[config.mk]
export PLATFORM = asap7
export DESIGN_NAME = fsub_seq_f
export DESIGN_NICKNAME = d
export VERILOG_FILES = /design/src/rtl/fsub_seq_f.sv
export SDC_FILE = /design/constraint.sdc
export NUM_CORES = 1
export LEC_CHECK = 0
export ABC_AREA = 0
export BUFFER_PORTS_ARGS = -buffer_cell BUFx2_ASAP7_75t_R
export CAP_MARGIN = 20
export CORE_ASPECT_RATIO = 1.25
export CORE_MARGIN = 3
export CORE_UTILIZATION = 54
export CORNER = BC
export CTS_BUF_LIST = BUFx4_ASAP7_75t_R BUFx8_ASAP7_75t_R BUFx16f_ASAP7_75t_R
export DETAILED_ROUTE_END_ITERATION = 8
export PLACE_DENSITY = 0.85
export SLEW_MARGIN = 20
export SYNTH_ARGS = -nofsm -noshare
export SYNTH_HDL_FRONTEND = slang
export SYNTH_SLANG_ARGS = --single-unit
[constraint.sdc]
# times in ps, capacitances in fF
create_clock -name CLK -period 415 [get_ports CLK]
set_input_delay 62.25 -clock CLK [delete_from_list [all_inputs] [get_ports CLK]]
set_output_delay 62.25 -clock CLK [all_outputs]
set_load 5 [all_outputs]
[src/rtl/fsub_seq_f.sv]
// Multi-cycle binary32 subtractor (in1 - in2), round-to-nearest-even.
// Alignment and normalization shift one bit per cycle.
`timescale 1ns/1ps
module fsub_seq_f #(
    parameter int F_WIDTH = 32,
    parameter int F_EXP   = 8,
    parameter int F_FLAC  = 23
) (
    input  logic               CLK,
    input  logic               RSTn,
    input  logic               in_valid,
    output logic               in_ready,
    input  logic [F_WIDTH-1:0] in1,
    input  logic [F_WIDTH-1:0] in2,
    output logic               out_valid,
    input  logic               out_ready,
    output logic [F_WIDTH-1:0] out,
    output logic               inexact,
    output logic               invalid,
    output logic               overflow,
    output logic               underflow
);

    typedef enum logic [2:0] {
        IDLE, ALIGN, ADD, NORM, ROUND, DONE
    } state_t;

    localparam int MW = F_FLAC + 4;
    localparam int CW = $clog2(MW + 1);
    localparam int EW = F_EXP + 2;
    localparam logic [F_EXP-1:0] EMAX = '1;
    localparam logic signed [EW-1:0] E_ONE  = 1;
    localparam logic signed [EW-1:0] E_ZERO = 0;
    localparam logic signed [EW-1:0] E_TOP  = {2'b00, EMAX};
    localparam logic [F_WIDTH-1:0] QNAN =
        {1'b0, EMAX, 1'b1, {(F_FLAC-1){1'b0}}};

    state_t state_q, state_d;
    logic sign_q, sign_d;
    logic sub_q, sub_d;
    logic signed [EW-1:0] exp_q, exp_d;
    logic [MW-1:0] ma_q, ma_d;
    logic [MW-1:0] mb_q, mb_d;
    logic [CW-1:0] cnt_q, cnt_d;
    logic [F_WIDTH-1:0] out_q, out_d;
    logic [3:0] flg_q, flg_d;

    // Operand decode; in2 carries its inverted (effective) sign
    logic s1, s2, z1, z2, inf1, inf2, nan1, nan2, a_big;
    logic [F_EXP-1:0] e1, e2, ea, eb, ediff;
    logic [F_FLAC-1:0] f1, f2, fa, fb;
    logic [CW-1:0] dcnt;

    always_comb begin
        s1    = in1[F_WIDTH-1];
        s2    = ~in2[F_WIDTH-1];
        e1    = in1[F_WIDTH-2:F_FLAC];
        e2    = in2[F_WIDTH-2:F_FLAC];
        f1    = in1[F_FLAC-1:0];
        f2    = in2[F_FLAC-1:0];
        z1    = (e1 == '0);
        z2    = (e2 == '0);
        inf1  = (e1 == EMAX) && (f1 == '0);
        inf2  = (e2 == EMAX) && (f2 == '0);
        nan1  = (e1 == EMAX) && (f1 != '0);
        nan2  = (e2 == EMAX) && (f2 != '0);
        a_big = in1[F_WIDTH-2:0] >= in2[F_WIDTH-2:0];
        ea    = a_big ? e1 : e2;
        eb    = a_big ? e2 : e1;
        fa    = a_big ? f1 : f2;
        fb    = a_big ? f2 : f1;
        ediff = ea - eb;
        dcnt  = (ediff > F_EXP'(MW)) ? CW'(MW) : ediff[CW-1:0];
    end

    logic [MW:0] sum;
    logic [F_FLAC:0] rm;
    logic [F_FLAC+1:0] rsum;
    logic g, r, s, up;
    logic signed [EW-1:0] rexp;
    logic [F_FLAC-1:0] rfrac;

    always_comb begin
        sum = sub_q ? ({1'b0, ma_q} - {1'b0, mb_q})
                    : ({1'b0, ma_q} + {1'b0, mb_q});
        rm    = ma_q[MW-1:3];
        g     = ma_q[2];
        r     = ma_q[1];
        s     = ma_q[0];
        up    = g & (r | s | rm[0]);
        rsum  = {1'b0, rm} + {{(F_FLAC+1){1'b0}}, up};
        rexp  = exp_q + (rsum[F_FLAC+1] ? E_ONE : E_ZERO);
        rfrac = rsum[F_FLAC+1] ? '0 : rsum[F_FLAC-1:0];
    end

    always_comb begin
        state_d = state_q;
        sign_d  = sign_q;
        sub_d   = sub_q;
        exp_d   = exp_q;
        ma_d    = ma_q;
        mb_d    = mb_q;
        cnt_d   = cnt_q;
        out_d   = out_q;
        flg_d   = flg_q;
        unique case (state_q)
            IDLE: begin
                if (in_valid) begin
                    flg_d   = '0;
                    state_d = DONE;
                    if (nan1 || nan2 || (inf1 && inf2 && (s1 != s2))) begin
                        out_d    = QNAN;
                        flg_d[3] = 1'b1;
                    end else if (inf1) begin
                        out_d = {s1, in1[F_WIDTH-2:0]};
                    end else if (inf2) begin
                        out_d = {s2, in2[F_WIDTH-2:0]};
                    end else if (z1 && z2) begin
                        out_d = {s1 & s2, {(F_WIDTH-1){1'b0}}};
                    end else if (z1) begin
                        out_d = {s2, in2[F_WIDTH-2:0]};
                    end else if (z2) begin
                        out_d = {s1, in1[F_WIDTH-2:0]};
                    end else begin
                        sign_d  = a_big ? s1 : s2;
                        sub_d   = s1 ^ s2;
                        exp_d   = {2'b00, ea};
                        ma_d    = {1'b1, fa, 3'b000};
                        mb_d    = {1'b1, fb, 3'b000};
                        cnt_d   = dcnt;
                        state_d = ALIGN;
                    end
                end
            end
            ALIGN: begin
                if (cnt_q != '0) begin
                    mb_d  = {1'b0, mb_q[MW-1:2], mb_q[1] | mb_q[0]};
                    cnt_d = cnt_q - CW'(1);
                end else begin
                    state_d = ADD;
                end
            end
            ADD: begin
                if (sum == '0) begin
                    out_d   = '0;
                    state_d = DONE;
                end else if (sum[MW]) begin
                    ma_d    = {sum[MW:2], sum[1] | sum[0]};
                    exp_d   = exp_q + E_ONE;
                    state_d = ROUND;
                end else begin
                    ma_d    = sum[MW-1:0];
                    state_d = sum[MW-1] ? ROUND : NORM;
                end
            end
            NORM: begin
                // Subnormal results are not produced; flush to +0
                if (exp_q <= E_ONE) begin
                    out_d   = '0;
                    flg_d   = 4'b0011;
                    state_d = DONE;
                end else begin
                    ma_d  = {ma_q[MW-2:0], 1'b0};
                    exp_d = exp_q - E_ONE;
                    if (ma_q[MW-2]) state_d = ROUND;
                end
            end
            ROUND: begin
                state_d = DONE;
                if (rexp >= E_TOP) begin
                    out_d = {sign_q, EMAX, {F_FLAC{1'b0}}};
                    flg_d = 4'b0101;
                end else begin
                    out_d = {sign_q, rexp[F_EXP-1:0], rfrac};
                    flg_d = {3'b000, g | r | s};
                end
            end
            DONE: begin
                if (out_ready) state_d = IDLE;
            end
            default: state_d = IDLE;
        endcase
    end

    always_ff @(posedge CLK or negedge RSTn) begin
        if (!RSTn) begin
            state_q <= IDLE;
            sign_q  <= 1'b0;
            sub_q   <= 1'b0;
            exp_q   <= '0;
            ma_q    <= '0;
            mb_q    <= '0;
            cnt_q   <= '0;
            out_q   <= '0;
            flg_q   <= '0;
        end else begin
            state_q <= state_d;
            sign_q  <= sign_d;
            sub_q   <= sub_d;
            exp_q   <= exp_d;
            ma_q    <= ma_d;
            mb_q    <= mb_d;
            cnt_q   <= cnt_d;
            out_q   <= out_d;
            flg_q   <= flg_d;
        end
    end

    assign in_ready  = (state_q == IDLE);
    assign out_valid = (state_q == DONE);
    assign out       = out_q;
    assign invalid   = flg_q[3];
    assign overflow  = flg_q[2];
    assign underflow = flg_q[1];
    assign inexact   = flg_q[0];

endmodule

==> results of run 1 <==
worst max-delay path: stages (launching register included):
cell	delay, ps
DFFASRHQNx1	52
BUFx3	18
AND4x2	30
AND5x1	35
NOR3x1	19
BUFx3	19
OAI21x1	12
AND5x1	31
AO221x1	21
AO21x2	16
XNOR2x2	22
AND3x1	20
AND5x2	31
AND5x2	26
AO31x2	27
NAND2x2	16
BUFx6f	22
AOI21x1	10
metrics by stage:
step | hold slack [ps] | TNS, ps | util [%] | setup WS [ps] | std cells
after CTS | 28.9 | -1446 | 65.2 | -27.3 | 2218
after global placement | 38.4 | -1293 | 63.7 | -28.3 | 2185
after floorplan | 37.2 | -1257 | - | -25.1 | 1803
after global routing | 27.9 | -2202 | 65.7 | -41.7 | 2231
final | 30.8 | -1824 | 65.7 | -35.7 | 2231
after detailed placement | 38.4 | -1639 | 63.7 | -32.7 | 2185
final timing paths:
path	to	slack, ps	depth (start not counted)
max	out[12]$_DFFE_PN0P_	-36	17
min	sign_q$_DFFE_PN0P_	31	3
max reg2reg	out[12]$_DFFE_PN0P_	-36	17
min reg2reg	flg_q[1]$_DFFE_PN0P_	38	1
max in group asynchronous	out[22]$_DFFE_PN0P_	305	2
min in group asynchronous	mb_q[10]$_DFFE_PN0P_	31	1
cell usage after synthesis, drive strengths merged (22+ instances only):
master and number:
AND4 34, OR4 29, OA211 69, AO21 195
BUF 134, AND2 62, OR2 41, AO221 24
MAJ 27, DFFASRHQN 110, INV 190, OAI21 26
AND3 134, AOI21 44, AOI22 29, NAND2 100
AO32 22, OR3 60, XNOR2 100, OA21 84
NOR2 44
cells by family (layout without fill, tap and decap cells):
logic type | count (synthesis) | count (layout)
AOI/OAI and AO/OA | 564 | 564
and+or+nand+nor | 551 | 552
buffers and inverters | 324 | 595
xor gates and xnor gates | 116 | 116
DFF | 110 | 110
adders and majority gates | 28 | 28
other | 1 | 110
state kept, by name, summed over array words and instances (netlist names):
signal	count
exp_q	10
sub_q	1
state_q	3
mb_q	27
flg_q	4
ma_q	27
cnt_q	5
out	32
sign_q	1
what timing repair did:
item / CTS / global route
setup buffers: 10 / 11
cloned: 7 / 2
endpoints found under the setup margin: 73 / 73
gates resized for setup: 30 / 20
pin swaps: 15 / 29
area by class of cell:
| class | count | area [µm²] | area share, % |
|---|---|---|---|
| multi-input combinational | 1260 | 139 | 58.9 |
| sequential | 110 | 41.7 | 17.6 |
| timing repair buffer | 389 | 34.8 | 14.7 |
| inverter | 190 | 8.35 | 3.53 |
| tie | 110 | 4.81 | 2.03 |
| tap | 156 | 4.55 | 1.92 |
| clock inverter | 7 | 2.29 | 0.967 |
| clock buffer | 9 | 0.919 | 0.388 |
routing by layer:
metal,track usage [%],share of wire (%),up-vias
M1,-,-,6714
M6,0,0.13,2
M5,4.88,6.9,8
M3,24.6,53,1759
M4,3.74,15,238
M7,0.192,0.18,-
M2,19.9,25,9872
cells in the final DEF, fill, tap and decap left out, drive strengths merged, types with 22 or more instances in the layout:
cell type / n
OR2: 41
MAJ: 27
BUF: 398
DFFASRHQN: 110
AOI21: 44
AO32: 22
OAI21: 26
NAND2: 100
AO21: 195
OA211: 69
AND2: 62
OA21: 84
TIEHI: 110
INV: 191
OR4: 29
XNOR2: 100
AND3: 134
AOI22: 29
OR3: 60
NOR2: 44
AO221: 24
AND4: 35
==> flow_metrics.tcl, run 1 <==
set metrics [dict create \
    antenna_left 0 \
    detailedRoute.firstPassIterationCount 4 \
    gpl.final_weighted_congestion 0.648 \
    drt_iter0_markers 567 \
    initial_core_util_pct 55.3 \
    synthTopCellsByArea "DFFASRHQNx1 21%, AO21x1 8.6%, XNOR2x2 8.0%, AND3x1 5.9%, NAND2x1 4.3%" \
    seq_area_frac_synth_pct 20.9 \
    final_critical_path_setup_slack_ps -35.7 \
    final-setup-viol-count 72 \
    synth_compound_area_share_pct 32.5 \
    ys.warnings.count 1 \
    placedInstanceArea_um2 230 \
    detail_placement_hpwl_mm 4.86 \
    finalNetCount 2139 \
    hold_viol_final 0 \
    end_kind "flip-flop" \
    post_synth_inst_count 1694 \
    crit_path_start_kind "flip-flop" \
    area_share_of_xor_xnor_cells_in_the_synthesized_design_pct 9.34 \
    clock_latency_ps 60 \
    syn_to_final_growth_pct 18.7 \
    status "complete, but fails checks" \
    worst_hold_path_type "in2reg" \
    tritoncts_num_sinks 110 \
    ys_ff_latch 110 \
    grt_setup_unrepaired "yes" \
    top_level_ports 106 \
    antennaDiodeCount 0 \
    number_of_global_route_vias_before_repair 16500 \
    async_reset_ff_share_pct 100 \
    wire_per_inst_um 2.73 \
    critPathRequiredTime_ps 458 \
    first_pass_grt_wire_length_mm 8.99 \
    synth-adder-area-share_pct 1.88 \
    max_cap_viol_count 0 \
    crit-reg2reg-launch "mb_q[0]$_DFFE_PN0P_" \
    num-fill-cells 1753 \
    route.layer.m2.wl_mm 1.55 \
    min_from "in2[31]" \
    timing.critical_path.from "mb_q[0]$_DFFE_PN0P_" \
    synth_largest_area_cell "DFFASRHQNx1" \
    grt.total_usage_pct 11.0 \
    final-max-slew-violation-count 0 \
    synth_flop_cell "DFFASRHQNx1" \
    clock_tree.buffer_depth 2 \
    failing_checks "setup timing" \
    clk_pin_slew_ps 30 \
    max_slew.worst_pin.slew_ps 228 \
    grt-ovfl-total 0 \
    area_fraction_of_the_dominant_cell_type_after_synthesis_pct 20.9 \
    syn-mean-instance-area_um2 0.118 \
    cts.htree.levels 3 \
    fraction_of_layout_instances_using_a_drive_strength_above_1_pct 41.3 \
    port-buffer-count 105 \
    routed_via_density 8.33 \
    clock_tree_from_tritoncts "done" \
    biggest_fanout_along_the_worst_timing_path 6 \
    cell_area_after_synthesis_um2 199 \
    arrival_ps 494 \
    core-area_um2 361 \
    cts_made_buffers 9 \
    maximum_frequency_from_static_timing_analysis_mhz 2220 \
    maximum_number_of_pins_on_one_net_before_global_route_repair 55 \
    fp.dieArea_um2 637 \
    row_count 78 \
    cts-hold-fix-buffers 0 \
    period_needed_ps 451 \
    clock_tree.root_cell "BUFx4" \
    drt-total-wl_mm 6.09 \
    finalClockSkew_ps 7.14 \
    slew-limit-headroom_pct 28.9 \
    chipWidth_um 23.2 \
    ws_path_type "reg2reg" \
    synth.lib_cells_used.distinct 47 \
    synthSimpleGateAreaFrac_pct 25.9 \
    die_h_um 27.5 \
    detailroute.wirelength.m3_mm 3.21 \
    wl_m4_um 889 \
    fin_crit_sh_pct 109 \
    drc_violations_left 0 \
    via_count 18600 \
    finalInstanceArea_um2 237 \
    synth_comb_area_leader "compound AO/OA/AOI/OAI gates" \
]
Power of run 1 is not shown: default switching activity piles up to over one toggle a cycle in this logic, so the estimate is an artifact.
==> run 2, diff against run 1 <==
- CORE_MARGIN: 3 -> default
- PLACE_DENSITY: 0.85 -> default
- PLACE_DENSITY_LB_ADDON: default -> 0.25
==> flow_metrics.tcl, run 2 (synthesis gave the netlist of run 1 again) <==
set metrics [dict create \
    status "complete, but fails checks" \
    failing_checks "setup timing" \
    fraction_of_layout_instances_using_a_drive_strength_above_1_pct 41.5 \
    ff2ff_path_depth 17 \
    topRoutingLayerUsed "M5" \
    clock_tree.root_cell "BUFx8" \
    period_needed_ps 445 \
    grt.total_usage_pct 16.0 \
    number_of_global_route_vias_before_repair 16400 \
    crit_path_start_kind "flip-flop" \
    detail_placement_hpwl_mm 4.88 \
    placedInstanceArea_um2 231 \
    wire_per_inst_um 2.72 \
    r2r_end "out[10]$_DFFE_PN0P_" \
    detailedRoute.firstPassIterationCount 4 \
    finalNetCount 2151 \
    ws_path_type "reg2reg" \
    antennaDiodeCount 0 \
    slew-limit-headroom_pct 53.1 \
    endpoint "out[10]$_DFFE_PN0P_" \
    die_h_um 23.5 \
    first_pass_grt_wire_length_mm 9.01 \
    arrival_ps 478 \
    routed_via_density 8.24 \
    crit-reg2reg-launch "mb_q[0]$_DFFE_PN0P_" \
    maximum_frequency_from_static_timing_analysis_mhz 2250 \
    final_critical_path_setup_slack_ps -29.9 \
    numPlacedInstances 2200 \
    port-buffer-count 105 \
    fp.dieArea_um2 451 \
    tritoncts_num_sinks 110 \
    post_layout_nonfiller_instances 2245 \
    initial_core_util_pct 54.6 \
    worst_hold_path_type "reg2reg" \
    max_cap_viol_count 0 \
    r2r_setup_slack_ps -30 \
    hold_viol_final 0 \
    cts.htree.levels 3 \
    core-area_um2 365 \
    cts-hold-fix-buffers 0 \
    route.layer.m2.wl_mm 1.74 \
    cts_made_buffers 9 \
    syn_to_final_growth_pct 19.9 \
    clock_tree_from_tritoncts "done" \
    fin_crit_sh_pct 107 \
    layout_commonest_cell "BUFx3" \
    timing.critical_path.from "mb_q[0]$_DFFE_PN0P_" \
    drt-total-wl_mm 6.11 \
    biggest_fanout_along_the_worst_timing_path 6 \
    clock_tree.buffer_depth 2 \
    antenna_left 0 \
    wl_m4_um 743 \
    max_slew.worst_pin.slew_ps 150 \
    post_placement_worst_setup_slack_ps -18.2 \
    finalInstanceArea_um2 239 \
    finalClockSkew_ps 4.96 \
    top_level_ports 106 \
    drc_violations_left 0 \
    gpl.final_weighted_congestion 0.639 \
    critPathRequiredTime_ps 448 \
    detailroute.wirelength.m3_mm 3.38 \
    final-max-slew-violation-count 0 \
    drt_iter0_markers 536 \
    layout.cells.most_common_list "250 x BUFx3, 193 x AO21x1, 188 x INVx1" \
    row_count 79 \
    clk_pin_slew_ps 21 \
    chipWidth_um 19.2 \
    clock_latency_ps 49 \
    final-setup-viol-count 72 \
    largest_reg_flops 32 \
    grt-ovfl-total 0 \
    via_count 18500 \
    grt_setup_unrepaired "yes" \
    maximum_number_of_pins_on_one_net_before_global_route_repair 56 \
    end_kind "flip-flop" \
]
[run 2: cell types whose count changed in the layout (fill, tap and decap cells not counted), moves of 2 or more]
cell,previous run,this run
BUFx12f,0,4
BUFx3,243,250
BUFx2,106,108
BUFx8,0,9
BUFx4,9,1
AND4x2,5,3
[run 2: area by class of cell]
class                           count  area [µm²]
Multi-Input combinational cell   1259         139
Fill cell                        2027         126
Sequential cell                   110        41.7
Timing Repair Buffer              402        36.6
Inverter                          190        8.34
Tie cell                          110        4.81
Tap cell                          158        4.61
Clock inverter                      7        2.29
Clock buffer                        9        1.57
[run 2: layer usage]
metal / track usage, % / vias to the layer above
M1: - / 6735
M2: 31.4 / 9999
M3: 37.2 / 1599
M4: 3.68 / 177
M5: 4.80 / 0
M6: 0 / 0
M7: 0 / -
[run 2: worst min-delay path by stage]
stage / from / to / slack, ps / cells past startpoint
2_1_floorplan: flg_q[1]$_DFFE_PN0P_ / flg_q[1]$_DFFE_PN0P_ / 37 / 1
3_3_place_gp: out[18]$_DFFE_PN0P_ / out[18]$_DFFE_PN0P_ / 39 / 1
6_report: flg_q[1]$_DFFE_PN0P_ / flg_q[1]$_DFFE_PN0P_ / 39 / 1
4_1_cts: out[24]$_DFFE_PN0P_ / out[24]$_DFFE_PN0P_ / 40 / 1
3_5_place_dp: flg_q[2]$_DFFE_PN0P_ / flg_q[2]$_DFFE_PN0P_ / 39 / 1
5_1_grt: out[24]$_DFFE_PN0P_ / out[24]$_DFFE_PN0P_ / 40 / 1
[run 2: stage by stage]
step           setup TNS (ps)  hold WS [ps]  utilization, %
2_1_floorplan           -1257          37.2               -
5_1_grt                 -2282          40.3            65.5
3_5_place_dp             -874          39.2            63.3
3_3_place_gp             -684          39.3            63.3
6_report                -1732          39.5            65.5
4_1_cts                 -1050          39.7            64.9
[run 2: worst max-delay path, stage by stage, from the launching register on]
cell         delay (ps)
DFFASRHQNx1          48
AND4x1               31
BUFx6f               19
AO31x2               18
XNOR2x2              26
OR5x1                38
BUFx3                20
NOR3x1               10
AO221x1              21
OR2x2                19
XNOR2x2              23
AND3x1               19
AND5x2               30
AND5x2               26
AO31x2               28
BUFx6f               19
AO21x1               14
OA21x2               16
[run 2: what timing repair did]
item | 4_1_cts | 5_1_grt
cloned | 4 | 4
pin swaps | 8 | 23
gates resized for setup | 25 | 7
setup buffers | 7 | 14
setup endpoints to repair | 72 | 73
hold endpoints to repair | 0 | 0
Power of run 2 is left out for the same reason.
==> run 3, diff against run 2 <==
- CAP_MARGIN: 20 -> default
- CORE_MARGIN: default -> 1.5
==> flow_metrics.tcl, run 3 (synthesis gave the netlist of run 1 again) <==
set metrics [dict create \
    antennaDiodeCount 0 \
    maximum_number_of_pins_on_one_net_before_global_route_repair 69 \
    max_slew.worst_pin.slew_ps 197 \
    layout_commonest_cell "BUFx3" \
    fin_hold_ws_ps 26.3 \
    grt-ovfl-total 0 \
    cp_common_cell "BUFx6f" \
    initial_core_util_pct 54.5 \
    cts.htree.levels 3 \
    arrival_ps 477 \
    fin_crit_sh_pct 107 \
    setup_tns_ps -1545 \
    worst_hold_path_type "in2async" \
    detailedRoute.firstPassIterationCount 6 \
    drc_violations_left 0 \
    worst_path_max_delay_cell "DFFASRHQNx1" \
    worst_path_largest_cell_delay_ps 47 \
    antenna_left 0 \
    routed_via_density 8.24 \
    syn_to_final_growth_pct 19.4 \
    crit_path_start_kind "flip-flop" \
    failing_checks "setup timing" \
    fraction_of_layout_instances_using_a_drive_strength_above_1_pct 41.4 \
    clk_pin_slew_ps 18 \
    crit_buf_inv 5 \
    drt_iter0_markers 498 \
    end_kind "flip-flop" \
    drt-total-wl_mm 6.09 \
    grt.total_usage_pct 14.4 \
    die_h_um 24.5 \
    clock_tree_from_tritoncts "done" \
    gpl.final_weighted_congestion 0.626 \
    period_needed_ps 445 \
    layout.cells.most_common_list "246 x BUFx3, 193 x AO21x1, 187 x INVx1" \
    biggest_fanout_along_the_worst_timing_path 8 \
    cts-hold-fix-buffers 0 \
    row_count 79 \
    finalClockSkew_ps 4.37 \
    tritoncts_num_sinks 110 \
    first_pass_grt_wire_length_mm 8.96 \
    fp.dieArea_um2 494 \
    grt_setup_unrepaired "yes" \
    worstPathCellList "AND4x1 -> BUFx6f -> BUFx6f -> AO31x2 -> XNOR2x2 -> AND2x2 -> MAJx2 -> AO221x1 -> OA211x2 -> NOR2x1 -> BUFx3 -> OA21x2 -> XNOR2x2 -> AND5x2 -> AO31x2 -> BUFx3 -> BUFx6f -> NAND2x1 -> OA21x2" \
    maximum_frequency_from_static_timing_analysis_mhz 2250 \
    chipWidth_um 20.2 \
    cts_made_buffers 9 \
    clock_tree.root_cell "BUFx8" \
    max_cap_viol_count 0 \
    status "complete, but fails checks" \
    top_level_ports 106 \
    ws_path_type "reg2reg" \
    clock_latency_ps 47 \
    final_critical_path_setup_slack_ps -29.7 \
    hold_viol_final 0 \
    finalNetCount 2144 \
    clock_tree.buffer_depth 2 \
    final-setup-viol-count 68 \
    final-max-slew-violation-count 0 \
    wire_per_inst_um 2.72 \
    path_delay_family "compound AO/OA/AOI/OAI gates" \
    detail_placement_hpwl_mm 4.90 \
    via_count 18400 \
    critPathRequiredTime_ps 448 \
    largest_reg_flops 32 \
    port-buffer-count 105 \
    slew-limit-headroom_pct 38.4 \
    number_of_global_route_vias_before_repair 16200 \
    core-area_um2 366 \
]
run 3: cell types whose count changed in the layout (fill, tap and decap cells not counted), sizes merged:
| cell | delta |
|---|---|
| BUF | -7 |
| INV | +1 |
| CKINVDC | -1 |
run 3: final timing paths:
path | from | to | slack, ps | cells after the start
worst max-delay path | mb_q[1]$_DFFE_PN0P_ | ma_q[22]$_DFFE_PN0P_ | -30 | 19
worst min-delay path | RSTn | mb_q[11]$_DFFE_PN0P_ | 26 | 1
worst max register to register | mb_q[1]$_DFFE_PN0P_ | ma_q[22]$_DFFE_PN0P_ | -30 | 19
worst min register to register | out[15]$_DFFE_PN0P_ | out[15]$_DFFE_PN0P_ | 39 | 1
max in group asynchronous | RSTn | exp_q[3]$_DFFE_PN0P_ | 270 | 2
min in group CLK | out[15]$_DFFE_PN0P_ | out[15]$_DFFE_PN0P_ | 39 | 1
run 3: area by class of cell:
cell class	instances	area, µm²
sequential	110	41.7
timing repair buffer	395	35.6
clock buffer	9	1.57
multi-input combinational	1259	140
inverter	190	8.35
fill	1968	128
tie	110	4.81
tap	158	4.61
clock inverter	7	1.92
run 3: timing repair:
action | in CTS | in global routing
pin swaps | 31 | 20
setup endpoints to repair | 67 | 72
resized for setup | 28 | 10
setup buffers | 20 | 6
cloned | 5 | 2
run 3: metrics by stage:
| step | utilization, % | cells | worst slack [ps] | cell area [µm²] |
|---|---|---|---|---|
| after floorplan | - | 1803 | -25.1 | 205 |
| after global placement | 62.9 | 2190 | -18.4 | 230 |
| after detailed placement | 62.9 | 2190 | -23.5 | 230 |
| after CTS | 64.8 | 2231 | -22.9 | 237 |
| after global routing | 65.0 | 2238 | -35.5 | 238 |
| final | 65.0 | 2238 | -29.7 | 238 |
run 3: worst register-to-register path: stages, from the launching register on:
cell	delay [ps]
DFFASRHQNx1	47
AND4x1	30
BUFx6f	18
BUFx6f	17
AO31x2	18
XNOR2x2	27
AND2x2	16
MAJx2	23
AO221x1	27
OA211x2	26
NOR2x1	11
BUFx3	15
OA21x2	17
XNOR2x2	27
AND5x2	24
AO31x2	23
BUFx3	18
BUFx6f	15
NAND2x1	13
OA21x2	17
run 3: per-layer routing:
layer | routed length (µm) | track usage (%) | vias to the layer above
M1 | - | - | 6722
M2 | 1770 | 28.7 | 9995
M3 | 3310 | 33.5 | 1567
M4 | 742 | 2.81 | 163
M5 | 277 | 4.63 | 0
M6 | 0 | 0 | 0
M7 | 0 | 0 | -
Power of run 3 is left out for the same reason.
